The PDK used here is ASAP7 with modified .lib files: the timing, capacitance and power values were changed, while the .lef, .gds and wire RC files are unchanged. All results below are for the modified .lib, and differ from what the original PDK gives.

--- src/rtl/lzx_seq_detect.sv ---
// lzx_seq_detect: parametrised serial bit-pattern detector with a registered
// one-cycle match pulse and a saturating match counter.
module lzx_seq_detect #(
   parameter int               PAT_W   = 3,
   parameter logic [PAT_W-1:0] PATTERN = 3'b101,
   parameter bit               OVERLAP = 1'b1,
   parameter int               CNT_W   = 8
) (
   input  logic             clk,
   input  logic             rst,
   input  logic             en,
   input  logic             ina,
   input  logic             clr_cnt,
   output logic             dataout,
   output logic [CNT_W-1:0] match_cnt
);

   localparam int                FILL_W    = $clog2(PAT_W + 1);
   localparam logic [FILL_W-1:0] FILL_FULL = FILL_W'(PAT_W);

   logic [PAT_W-1:0]  hist;
   logic [PAT_W-1:0]  nh;
   logic [FILL_W-1:0] fill;
   logic [FILL_W-1:0] nf;
   logic              match;

   function automatic logic [CNT_W-1:0] sat_inc(input logic [CNT_W-1:0] c);
      return (&c) ? c : c + 1'b1;
   endfunction

   // fill gates matching so stale history (reset or post-match) never fires
   always_comb begin
      nh    = (hist << 1) | {{(PAT_W-1){1'b0}}, ina};
      nf    = (fill == FILL_FULL) ? FILL_FULL : fill + 1'b1;
      match = en && (nf == FILL_FULL) && (nh == PATTERN);
   end

   always_ff @(posedge clk or posedge rst) begin
      if (rst) begin
         hist      <= '0;
         fill      <= '0;
         dataout   <= 1'b0;
         match_cnt <= '0;
      end else begin
         dataout <= match;
         if (en) begin
            hist <= nh;
            fill <= (match && !OVERLAP) ? '0 : nf;
         end
         if (clr_cnt)
            match_cnt <= '0;
         else if (match)
            match_cnt <= sat_inc(match_cnt);
      end
   end

endmodule

--- config.mk ---
export PLATFORM = asap7
export DESIGN_NAME = lzx_seq_detect
export DESIGN_NICKNAME = d
export VERILOG_FILES = /design/src/rtl/lzx_seq_detect.sv
export SDC_FILE = /design/constraint.sdc
export NUM_CORES = 1
export LEC_CHECK = 0
export ABC_AREA = 1
export BUFFER_PORTS_ARGS = -buffer_cell BUFx2_ASAP7_75t_R
export CAP_MARGIN = 40
export CORE_MARGIN = 0.5
export CORE_UTILIZATION = 61
export CORNER = TC
export DETAILED_ROUTE_END_ITERATION = 8
export PLACE_DENSITY = 0.85
export SYNTH_ARGS = -nofsm -noshare
export SYNTH_HDL_FRONTEND = slang
export SYNTH_SLANG_ARGS = --single-unit
export TC_NLDM_LIB_FILES = /design/modified/asap7sc7p5t_AO_RVT_TT_nldm_211120.lib /design/modified/asap7sc7p5t_INVBUF_RVT_TT_nldm_220122.lib /design/modified/asap7sc7p5t_OA_RVT_TT_nldm_211120.lib /design/modified/asap7sc7p5t_SIMPLE_RVT_TT_nldm_211120.lib /design/modified/asap7sc7p5t_SEQ_RVT_TT_nldm_220123.lib
export TNS_END_PERCENT = 20
--- constraint.sdc ---
# times in ps, capacitances in fF
create_clock -name clk -period 722 [get_ports clk]
set_clock_uncertainty 15 [all_clocks]
set_input_delay 0 -clock clk [delete_from_list [all_inputs] [get_ports clk]]
set_output_delay 0 -clock clk [all_outputs]
set_load 1 [all_outputs]
--- asap7_excerpts/config.mk ---
# Excerpt of asap7/config.mk
# The design's config.mk overrides what is set with ?=.
export DONT_USE_CELLS          = *x1p*_ASAP7* *xp*_ASAP7*
export DONT_USE_CELLS          += SDF* ICG*
export IO_PLACER_H             ?= M4
export IO_PLACER_V             ?= M5
export MIN_ROUTING_LAYER       ?= M2
export MIN_CLK_ROUTING_LAYER   ?= M4
export MAX_ROUTING_LAYER       ?= M7
--- asap7_excerpts/tech.lef ---
# Excerpt of asap7/lef/asap7_tech_1x_201209.lef
LAYER M2
  TYPE ROUTING ;
  DIRECTION HORIZONTAL ;
  WIDTH 0.018 ;
  PITCH 0.045 0.036 ;
END M2
LAYER M3
  TYPE ROUTING ;
  DIRECTION VERTICAL ;
  PITCH 0.036 ;
  WIDTH 0.018 ;
END M3
LAYER M4
  TYPE ROUTING ;
  DIRECTION HORIZONTAL ;
  PITCH 0.048 ;
  WIDTH 0.024 ;
END M4
LAYER M5
  TYPE ROUTING ;
  DIRECTION VERTICAL ;
  PITCH 0.048 ;
  WIDTH 0.024 ;
END M5
LAYER M6
  TYPE ROUTING ;
  DIRECTION HORIZONTAL ;
  PITCH 0.064 ;
  WIDTH 0.032 ;
END M6
LAYER M7
  TYPE ROUTING ;
  DIRECTION VERTICAL ;
  PITCH 0.064 ;
  WIDTH 0.032 ;
  TYPE ROUTING ;
  DIRECTION VERTICAL ;
END M7
# Excerpt of asap7/lef/asap7sc7p5t_28_R_1x_220121a.lef
SITE asap7sc7p5t
  CLASS CORE ;
  SIZE 0.054 BY 0.270 ;
END asap7sc7p5t
--- asap7_excerpts/setRC.tcl ---
# Excerpt of asap7/setRC.tcl
# kohm/um and fF/um, for estimates until the routed wires are extracted.
set_layer_rc -layer M2 -resistance 4.62311E-02 -capacitance 1.84542E-01
set_layer_rc -layer M3 -resistance 3.63251E-02 -capacitance 1.53955E-01
set_layer_rc -layer M4 -resistance 2.03083E-02 -capacitance 1.89434E-01
set_layer_rc -layer M5 -resistance 1.93005E-02 -capacitance 1.71593E-01
set_layer_rc -layer M6 -resistance 1.18619E-02 -capacitance 1.76146E-01
set_layer_rc -layer M7 -resistance 1.25311E-02 -capacitance 1.47030E-01
set_wire_rc -signal -resistance 3.23151E-02 -capacitance 1.73323E-01
set_wire_rc -clock -resistance 5.13971E-02 -capacitance 1.44549E-01
--- asap7_excerpts/modified/cells.lib ---
/* modified .lib: these are not the original PDK's values */
/* Excerpt of the modified library that the flow read. Cells: for some kinds of gate, the type with
   the most total area after synthesis. It also covers part of the worst setup path after layout.
   Some of that path's arcs have their delay table, with only the index points near the path's slews
   and loads. Further tables are examples, with their first few index points only. All files have
   the units and conditions of the first. Everything else is left out. */
/* /design/modified/asap7sc7p5t_AO_RVT_TT_nldm_211120.lib (modified) */
library (asap7sc7p5t_AO_RVT_TT_nldm_211120) {
  delay_model : table_lookup;
  capacitive_load_unit (1,ff);
  leakage_power_unit : "1pW";
  time_unit : "1ps";
  voltage_unit : "1V";
  nom_voltage : 0.7;
  lu_table_template (delay_template_7x7_x1) {
    variable_1 : input_net_transition;
    variable_2 : total_output_net_capacitance;
  }
  cell (AOI21x1_ASAP7_75t_R) {
    area : 0.11664;
    leakage_power () {
      value : 200.595;
    }
    pin (Y) {
      direction : output;
      function : "(!A1 * !B) + (!A2 * !B)";
      timing () {
        related_pin : "A1";
        timing_sense : negative_unate;
        timing_type : combinational;
        cell_rise (delay_template_7x7_x1) {
          index_1 ("5, 10");
          index_2 ("0.36, 0.72");
          values ( \
            "9.86879, 11.7144", \
            "11.3752, 13.2032" \
          );
        }
      }
    }
    pin (A1) {
      direction : input;
      capacitance : 1.10139;
    }
    pin (A2) {
      direction : input;
      capacitance : 0.953656;
    }
    pin (B) {
      direction : input;
      capacitance : 1.12303;
    }
  }
}
/* /design/modified/asap7sc7p5t_INVBUF_RVT_TT_nldm_220122.lib (modified) */
library (asap7sc7p5t_INVBUF_RVT_TT_nldm_211120) {
  lu_table_template (delay_template_7x7_x1) {
    variable_1 : input_net_transition;
    variable_2 : total_output_net_capacitance;
  }
  cell (BUFx3_ASAP7_75t_R) {
    area : 0.08748;
    leakage_power () {
      value : 298.769;
    }
    pin (Y) {
      direction : output;
      function : "A";
      timing () {
        related_pin : "A";
        timing_sense : positive_unate;
        timing_type : combinational;
        cell_rise (delay_template_7x7_x1) {
          index_1 ("5, 10, 20");
          index_2 ("1.44, 2.88");
          values ( \
            "21.777, 25.1951", \
            "24.2934, 27.6944", \
            "28.967, 32.3343" \
          );
        }
      }
    }
    pin (A) {
      direction : input;
      capacitance : 0.724028;
    }
  }
  cell (INVx1_ASAP7_75t_R) {
    area : 0.04374;
    leakage_power () {
      value : 100.271;
    }
    pin (Y) {
      direction : output;
      function : "!A";
      timing () {
        related_pin : "A";
        timing_sense : negative_unate;
        timing_type : combinational;
        cell_rise (delay_template_7x7_x1) {
          index_1 ("5, 10, 20");
          index_2 ("0.72, 1.44, 2.88");
          values ( \
            "5.52572, 7.873, 12.4604", \
            "6.95949, 9.29272, 13.8503", \
            "9.27456, 12.2149, 16.9317" \
          );
        }
      }
    }
    pin (A) {
      direction : input;
      capacitance : 0.675722;
    }
  }
}
/* /design/modified/asap7sc7p5t_OA_RVT_TT_nldm_211120.lib (modified) */
library (asap7sc7p5t_OA_RVT_TT_nldm_211120) {
  lu_table_template (delay_template_7x7_x1) {
    variable_1 : input_net_transition;
    variable_2 : total_output_net_capacitance;
  }
  cell (OAI21x1_ASAP7_75t_R) {
    area : 0.11664;
    leakage_power () {
      value : 182.111;
    }
    pin (Y) {
      direction : output;
      function : "(!A1 * !A2) + (!B)";
      timing () {
        related_pin : "A2";
        timing_sense : negative_unate;
        timing_type : combinational;
        cell_rise (delay_template_7x7_x1) {
          index_1 ("20, 40");
          index_2 ("1.44, 2.88, 5.76");
          values ( \
            "19.79, 26.2845, 39.1577", \
            "24.6237, 32.0945, 45.304" \
          );
        }
      }
    }
    pin (A1) {
      direction : input;
      capacitance : 1.23476;
    }
    pin (A2) {
      direction : input;
      capacitance : 1.05727;
    }
    pin (B) {
      direction : input;
      capacitance : 1.38827;
    }
  }
}
/* /design/modified/asap7sc7p5t_SIMPLE_RVT_TT_nldm_211120.lib (modified) */
library (asap7sc7p5t_SIMPLE_RVT_TT_nldm_211120) {
  lu_table_template (delay_template_7x7_x1) {
    variable_1 : input_net_transition;
    variable_2 : total_output_net_capacitance;
  }
  power_lut_template (power_template_7x7_x1) {
    variable_1 : input_transition_time;
    variable_2 : total_output_net_capacitance;
  }
  cell (NAND2x1_ASAP7_75t_R) {
    area : 0.08748;
    leakage_power () {
      value : 114.044;
    }
    pin (Y) {
      direction : output;
      function : "(!A) + (!B)";
      timing () {
        related_pin : "A";
        timing_sense : negative_unate;
        timing_type : combinational;
        cell_rise (delay_template_7x7_x1) {
          index_1 ("10, 20, 40");
          index_2 ("0.72, 1.44, 2.88");
          values ( \
            "10.5205, 13.184, 18.1971", \
            "13.7031, 16.3164, 21.3916", \
            "18.5584, 22.0287, 27.9663" \
          );
        }
      }
      timing () {
        related_pin : "B";
        timing_sense : negative_unate;
        timing_type : combinational;
        cell_fall (delay_template_7x7_x1) {
          index_1 ("40, 80");
          index_2 ("0.72, 1.44");
          values ( \
            "11.2262, 14.7023", \
            "13.9036, 18.6075" \
          );
        }
      }
      internal_power () {
        related_pin : "B";
        rise_power (power_template_7x7_x1) {
          index_1 ("5, 10");
          index_2 ("0.72, 1.44");
          values ( \
            "0.145421, 0.151206", \
            "0.1397, 0.144233" \
          );
        }
      }
    }
    pin (A) {
      direction : input;
      capacitance : 1.21793;
    }
    pin (B) {
      direction : input;
      capacitance : 1.21811;
    }
  }
  cell (NAND2x2_ASAP7_75t_R) {
    area : 0.1458;
    pin (Y) {
      direction : output;
      function : "(!A) + (!B)";
      timing () {
        related_pin : "A";
        timing_sense : negative_unate;
        timing_type : combinational;
        cell_rise (delay_template_7x7_x1) {
          index_1 ("10, 20, 40");
          index_2 ("2.88, 5.76");
          values ( \
            "13.0467, 18.1743", \
            "16.2603, 21.3462", \
            "21.9966, 27.9149" \
          );
        }
      }
    }
    pin (A) {
      direction : input;
      capacitance : 2.36412;
    }
    pin (B) {
      direction : input;
      capacitance : 2.50861;
    }
  }
  cell (NOR2x1_ASAP7_75t_R) {
    area : 0.08748;
    leakage_power () {
      value : 162.484;
    }
    pin (Y) {
      direction : output;
      function : "(!A * !B)";
      internal_power () {
        related_pin : "B";
        rise_power (power_template_7x7_x1) {
          index_1 ("5, 10, 20");
          index_2 ("0.72, 1.44");
          values ( \
            "0.164218, 0.167437", \
            "0.159012, 0.163964", \
            "0.155437, 0.158076" \
          );
        }
      }
    }
    pin (A) {
      direction : input;
      capacitance : 1.26171;
    }
    pin (B) {
      direction : input;
      capacitance : 1.28165;
    }
  }
  cell (NOR2x2_ASAP7_75t_R) {
    area : 0.1458;
    pin (Y) {
      direction : output;
      function : "(!A * !B)";
      timing () {
        related_pin : "A";
        timing_sense : negative_unate;
        timing_type : combinational;
        cell_fall (delay_template_7x7_x1) {
          index_1 ("20, 40, 80, 160");
          index_2 ("5.76, 11.52");
          values ( \
            "20.6274, 29.7949", \
            "27.154, 36.6578", \
            "36.6037, 49.2752", \
            "49.603, 66.9357" \
          );
        }
      }
      timing () {
        related_pin : "B";
        timing_sense : negative_unate;
        timing_type : combinational;
        cell_fall (delay_template_7x7_x1) {
          index_1 ("20, 40");
          index_2 ("1.44, 2.88, 5.76");
          values ( \
            "11.4497, 14.4967, 19.4161", \
            "14.9556, 19.1493, 25.5525" \
          );
        }
      }
    }
    pin (A) {
      direction : input;
      capacitance : 2.4328;
    }
    pin (B) {
      direction : input;
      capacitance : 2.58405;
    }
  }
  cell (TIEHIx1_ASAP7_75t_R) {
    area : 0.04374;
    leakage_power () {
      value : 1.54323;
    }
    pin (H) {
      direction : output;
      function : "1";
    }
  }
  cell (XOR2x2_ASAP7_75t_R) {
    area : 0.16038;
    leakage_power () {
      value : 229.723;
    }
    pin (Y) {
      direction : output;
      function : "(A * !B) + (!A * B)";
      timing () {
        related_pin : "A";
        timing_sense : positive_unate;
        timing_type : combinational;
        when : "!B";
        cell_rise (delay_template_7x7_x1) {
          index_1 ("5, 10");
          index_2 ("1.44, 2.88, 5.76");
          values ( \
            "22.8453, 26.7198, 33.36", \
            "24.0417, 27.9135, 34.5536" \
          );
        }
      }
    }
    pin (A) {
      direction : input;
      capacitance : 0.893212;
    }
    pin (B) {
      direction : input;
      capacitance : 0.94287;
    }
  }
}
/* /design/modified/asap7sc7p5t_SEQ_RVT_TT_nldm_220123.lib (modified) */
library (asap7sc7p5t_SEQ_RVT_TT_nldm_220123) {
  lu_table_template (delay_template_7x7) {
    variable_1 : input_net_transition;
    variable_2 : total_output_net_capacitance;
  }
  power_lut_template (passive_power_template_7x1) {
    variable_1 : input_transition_time;
  }
  cell (DFFASRHQNx1_ASAP7_75t_R) {
    area : 0.37908;
    leakage_power () {
      value : 282.784;
    }
    pin (QN) {
      direction : output;
      function : "IQN";
      timing () {
        related_pin : "CLK";
        timing_sense : non_unate;
        timing_type : rising_edge;
        cell_rise (delay_template_7x7) {
          index_1 ("10, 20, 40");
          index_2 ("2.88, 5.76, 11.52");
          values ( \
            "66.7304, 80.8384, 105.117", \
            "70.0939, 84.197, 108.496", \
            "75.668, 89.7751, 114.05" \
          );
        }
      }
    }
    pin (CLK) {
      direction : input;
      capacitance : 0.50456;
      internal_power () {
        when : "(!D * !RESETN * !SETN * !QN)";
        rise_power (passive_power_template_7x1) {
          index_1 ("5, 10, 20");
          values ( \
            "0.202931, 0.200722, 0.197013" \
          );
        }
      }
    }
    pin (D) {
      direction : input;
      capacitance : 0.61223;
    }
    pin (RESETN) {
      direction : input;
      capacitance : 0.806371;
    }
    pin (SETN) {
      direction : input;
      capacitance : 1.1766;
    }
    ff (IQN,IQNN) {
      clear : "!SETN";
      clocked_on : "CLK";
      next_state : "!D";
      preset : "!RESETN";
    }
  }
}
(results with the modified .lib)
* Use of the excerpt's cells after synthesis
Cells by type:
- DFFASRHQNx1 | count 13, area of all instances 4.928 um2
- NAND2x1 | count 15, area of all instances 1.312 um2
- NOR2x1 | count 12, area of all instances 1.050 um2
- AOI21x1 | count 6, area of all instances 0.700 um2
- OAI21x1 | count 6, area of all instances 0.700 um2
- NAND2x2 | count 4, area of all instances 0.583 um2
- INVx1 | count 13, area of all instances 0.569 um2
- XOR2x2 | count 3, area of all instances 0.481 um2
- NOR2x2 | count 3, area of all instances 0.437 um2
- BUFx3 | count 1, area of all instances 0.087 um2
- TIEHIx1 | count 1, area of all instances 0.044 um2
- other types (6) | count 18, area of all instances 2.143 um2
- total | count 95, area of all instances 13.035 um2

* Worst setup path after layout, arc by arc
Extracted parasitics: loads include the wires, and delays are computed at the effective capacitance, not at the whole load.
Start of the path: kind register -> register, launch clock arrival 63.6 ps
Arcs:
- DFFASRHQNx1 | timing arc CLK->QN, edge in and out rise->rise, input wire delay 0.0 ps, slew at the input 35.8 ps, fanout 4, output load 6.67 fF, arc delay 92.2 ps, output arrival 155.7 ps
- NOR2x2 | timing arc A->Y, edge in and out rise->fall, input wire delay 0.3 ps, slew at the input 72.8 ps, fanout 4, output load 6.08 fF, arc delay 35.4 ps, output arrival 191.4 ps
- NAND2x2 | timing arc A->Y, edge in and out fall->rise, input wire delay 0.5 ps, slew at the input 38.5 ps, fanout 3, output load 4.88 fF, arc delay 25.5 ps, output arrival 217.4 ps
- NOR2x2 | timing arc B->Y, edge in and out rise->fall, input wire delay 0.5 ps, slew at the input 29.5 ps, fanout 3, output load 3.58 fF, arc delay 17.9 ps, output arrival 235.8 ps
- OAI21x1 | timing arc A2->Y, edge in and out fall->rise, input wire delay 0.4 ps, slew at the input 20.5 ps, fanout 4, output load 5.08 fF, arc delay 36.1 ps, output arrival 272.3 ps
- NAND2x1 | timing arc B->Y, edge in and out rise->fall, input wire delay 0.2 ps, slew at the input 62.4 ps, fanout 1, output load 1.24 fF, arc delay 15.7 ps, output arrival 288.2 ps
- NAND2x1 | timing arc A->Y, edge in and out fall->rise, input wire delay 0.1 ps, slew at the input 19.0 ps, fanout 1, output load 0.73 fF, arc delay 13.4 ps, output arrival 301.7 ps
End of the path: arrival time 301.8 ps, data required time 758.3 ps, setup slack 456.6 ps

(results with the modified .lib)
==> results_dict.tcl <==
set metrics [dict create \
    timing.critical_path.to_type "flop" \
    cp_cell_sequence "NOR2x2, NAND2x2, NOR2x2, OAI21x1, NAND2x1, NAND2x1" \
    yosys_register_bits 13 \
    worst_slew_pin_slew_ps 85.1 \
    peakVddDrop_mv 0.931 \
    sequential_cell_area_um2 4.93 \
    slew_viol_final 0 \
    timing.critical_path.from_type "flop" \
    avg_wl_per_cell_um 1.26 \
    grt-ovfl-total 0 \
    mostFrequentLayoutCells "BUFx2_ASAP7_75t_R, NAND2x1_ASAP7_75t_R, INVx1_ASAP7_75t_R, DFFASRHQNx1_ASAP7_75t_R, TIEHIx1_ASAP7_75t_R" \
    dieArea_um2 31.6 \
    synth.yosys.seq_area_share_pct 37.8 \
    clkTransAtPathRegs_ps 36 \
    yosysWarnings 1 \
    post_cts_resize_count 0 \
    placement.io_buffers 13 \
    grtUsageTotal_pct 10.3 \
    period_needed_ps 265 \
    cts_hold_buffers 12 \
    grt_first_pass_wirelength_um 370 \
    initial_utilization_pct 66.5 \
    postCtsSetupRepairBufs 0 \
    grt_max_degree 14 \
    setup-violations-final 0 \
    place.detailed.hpwl_um 149 \
    power_density_nw_per_um2 2030 \
    timing.setup.critical_path_class "flop to flop" \
    cts_buffers 3 \
    final_design_area_no_fill_um2 16.5 \
    final_layout_size_suffix_gt1_share_pct 34.8 \
    critical_path_peak_fanout 4 \
    first_global_vias 882 \
    routed_wire_length_um 211 \
    multiInputGateArea_um2 7.04 \
    floorplan.rows 16 \
    max_slew_margin_pct 73.4 \
    place_worst_setup_slack_ps 463 \
    h_tree_depth 1 \
    first_iter_violations 0 \
    max-cap-violations 0 \
    avgViaCountPerCell 5.41 \
    critPathRequiredTime_ps 758 \
    floorplan.die.height_um 5.62 \
    worstSkewPairLatency_ps 64 \
    fillers 84 \
    outcome "completed" \
    totalNegativeSetupSlack_ps 0 \
    syn_avg_cell_area_um2 0.137 \
    drc_errors 0 \
    postLayoutSetupSlackWorst_ps 457 \
    netlist_instances 95 \
    final_common_cell "BUFx2_ASAP7_75t_R" \
    synthToLayoutAreaGrowth_pct 26.7 \
    pin_count 14 \
    clockBufferDepth 2 \
    unrepaired_setup_endpoints_after_global_routing "false" \
    max_clock_freq_mhz 3770 \
    min_period_over_period_pct 36.8 \
    final_antenna_net_count 0 \
    synthesis.area_um2 13.0 \
    root_buffer "BUFx2_ASAP7_75t_R" \
    clock_sink_count 13 \
    hold_slack_ps 14.6 \
    type_of_the_tightest_min_delay_check "input port to flop" \
    antennaDiodeCount 0 \
    die_w_um 5.62 \
    finish.net_count 141 \
    power.leakage_nw 14.9 \
    worst-endpoint-arrival_ps 302 \
    power.total_w 0.0000335 \
    slowest_delay_ps 92 \
    route.vias.total 903 \
    fp.coreArea_um2 19.6 \
    cts_tree "done" \
    dr.pass1.iters 1 \
    place.gp.congestion 0.517 \
    synth.lib_cells_used.distinct 17 \
    report.final.hold_viol_count 0 \
    critPathSlowestCell "DFFASRHQNx1_ASAP7_75t_R" \
    placed_cell_area_um2 15.4 \
]
-- cells in the mapped netlist --
library cell             count  area (um2)
NAND2x1_ASAP7_75t_R         15        1.31
DFFASRHQNx1_ASAP7_75t_R     13        4.93
INVx1_ASAP7_75t_R           13       0.569
NOR2x1_ASAP7_75t_R          12        1.05
NAND3x1_ASAP7_75t_R          7        1.12
AOI21x1_ASAP7_75t_R          6       0.700
OAI21x1_ASAP7_75t_R          6       0.700
INVx2_ASAP7_75t_R            5       0.292
NAND2x2_ASAP7_75t_R          4       0.583
AO21x1_ASAP7_75t_R           3       0.262
NOR2x2_ASAP7_75t_R           3       0.437
XOR2x2_ASAP7_75t_R           3       0.481
BUFx3_ASAP7_75t_R            1      0.0875
INVx3_ASAP7_75t_R            1      0.0729
NAND3x2_ASAP7_75t_R          1       0.292
OA21x2_ASAP7_75t_R           1       0.102
TIEHIx1_ASAP7_75t_R          1      0.0437
-- per-stage QoR --
step / util (%) / instances
2_1_floorplan: - / 107
3_3_place_gp: 78.3 / 151
3_5_place_dp: 78.3 / 151
4_1_cts: 84.3 / 167
5_1_grt: 84.3 / 167
6_report: 84.3 / 167
-- worst paths after layout --
kind | from | end | slack [ps] | cells after the start
setup / recovery | match_cnt[5] | match_cnt[0] | 457 | 6
hold / removal | clr_cnt | match_cnt[0] | 15 | 6
setup reg to reg | match_cnt[5] | match_cnt[0] | 457 | 6
hold reg to reg | fill[1] | fill[1] | 50 | 1
max in group asynchronous | rst | fill[0] | 647 | 5
min in group asynchronous | rst | match_cnt[3] | 16 | 5
-- worst max-delay path: cells and delay by family, from the launching register on --
family | cells | cell delay (ps)
flip-flops | 1 | 92
AO/OA/AOI/OAI | 1 | 36
AND/OR/NAND/NOR | 5 | 108
-- flip-flops by register name (all words and copies together), names as in the netlist --
signal and flops:
hist 2, dataout 1, match_cnt 8, fill 2
-- report_power, final --
group / total (W) / internal, W / switching (W)
Sequential: 0.0000128 / 0.0000115 / 0.00000131
Clock: 0.0000116 / 0.00000429 / 0.00000735
Combinational: 0.00000901 / 0.00000301 / 0.00000599
-- layout make-up --
type / count / area share [%]
clock buffers: 4 / 1.77
tie cells: 13 / 3.44
well taps: 32 / 5.65
multi-input cells: 61 / 42.6
inverters: 19 / 5.65
flip-flops and latches: 13 / 29.8
repair buffers: 25 / 11.0
-- metal layers --
layer,routed length (um),track usage (%),share of wire (%),vias up
M1,-,-,-,354
M2,76,22.4,36,484
M3,107,21.6,51,52
M4,18,2.18,8.5,13
M5,7,4.21,3.3,0
M6,0,0,0,0
M7,0,0,0,-
-- kinds of logic (layout without fill, tap and decap cells) --
family,after synthesis,count (layout),share of synthesized area [%]
simple gates,42,42,36.8
buf+inv,20,48,7.83
compound gates,16,16,13.5
flops,13,13,37.8
xor+xnor,3,3,3.69
other cells,1,13,0.336
Power figures use the tool's default switching activity.
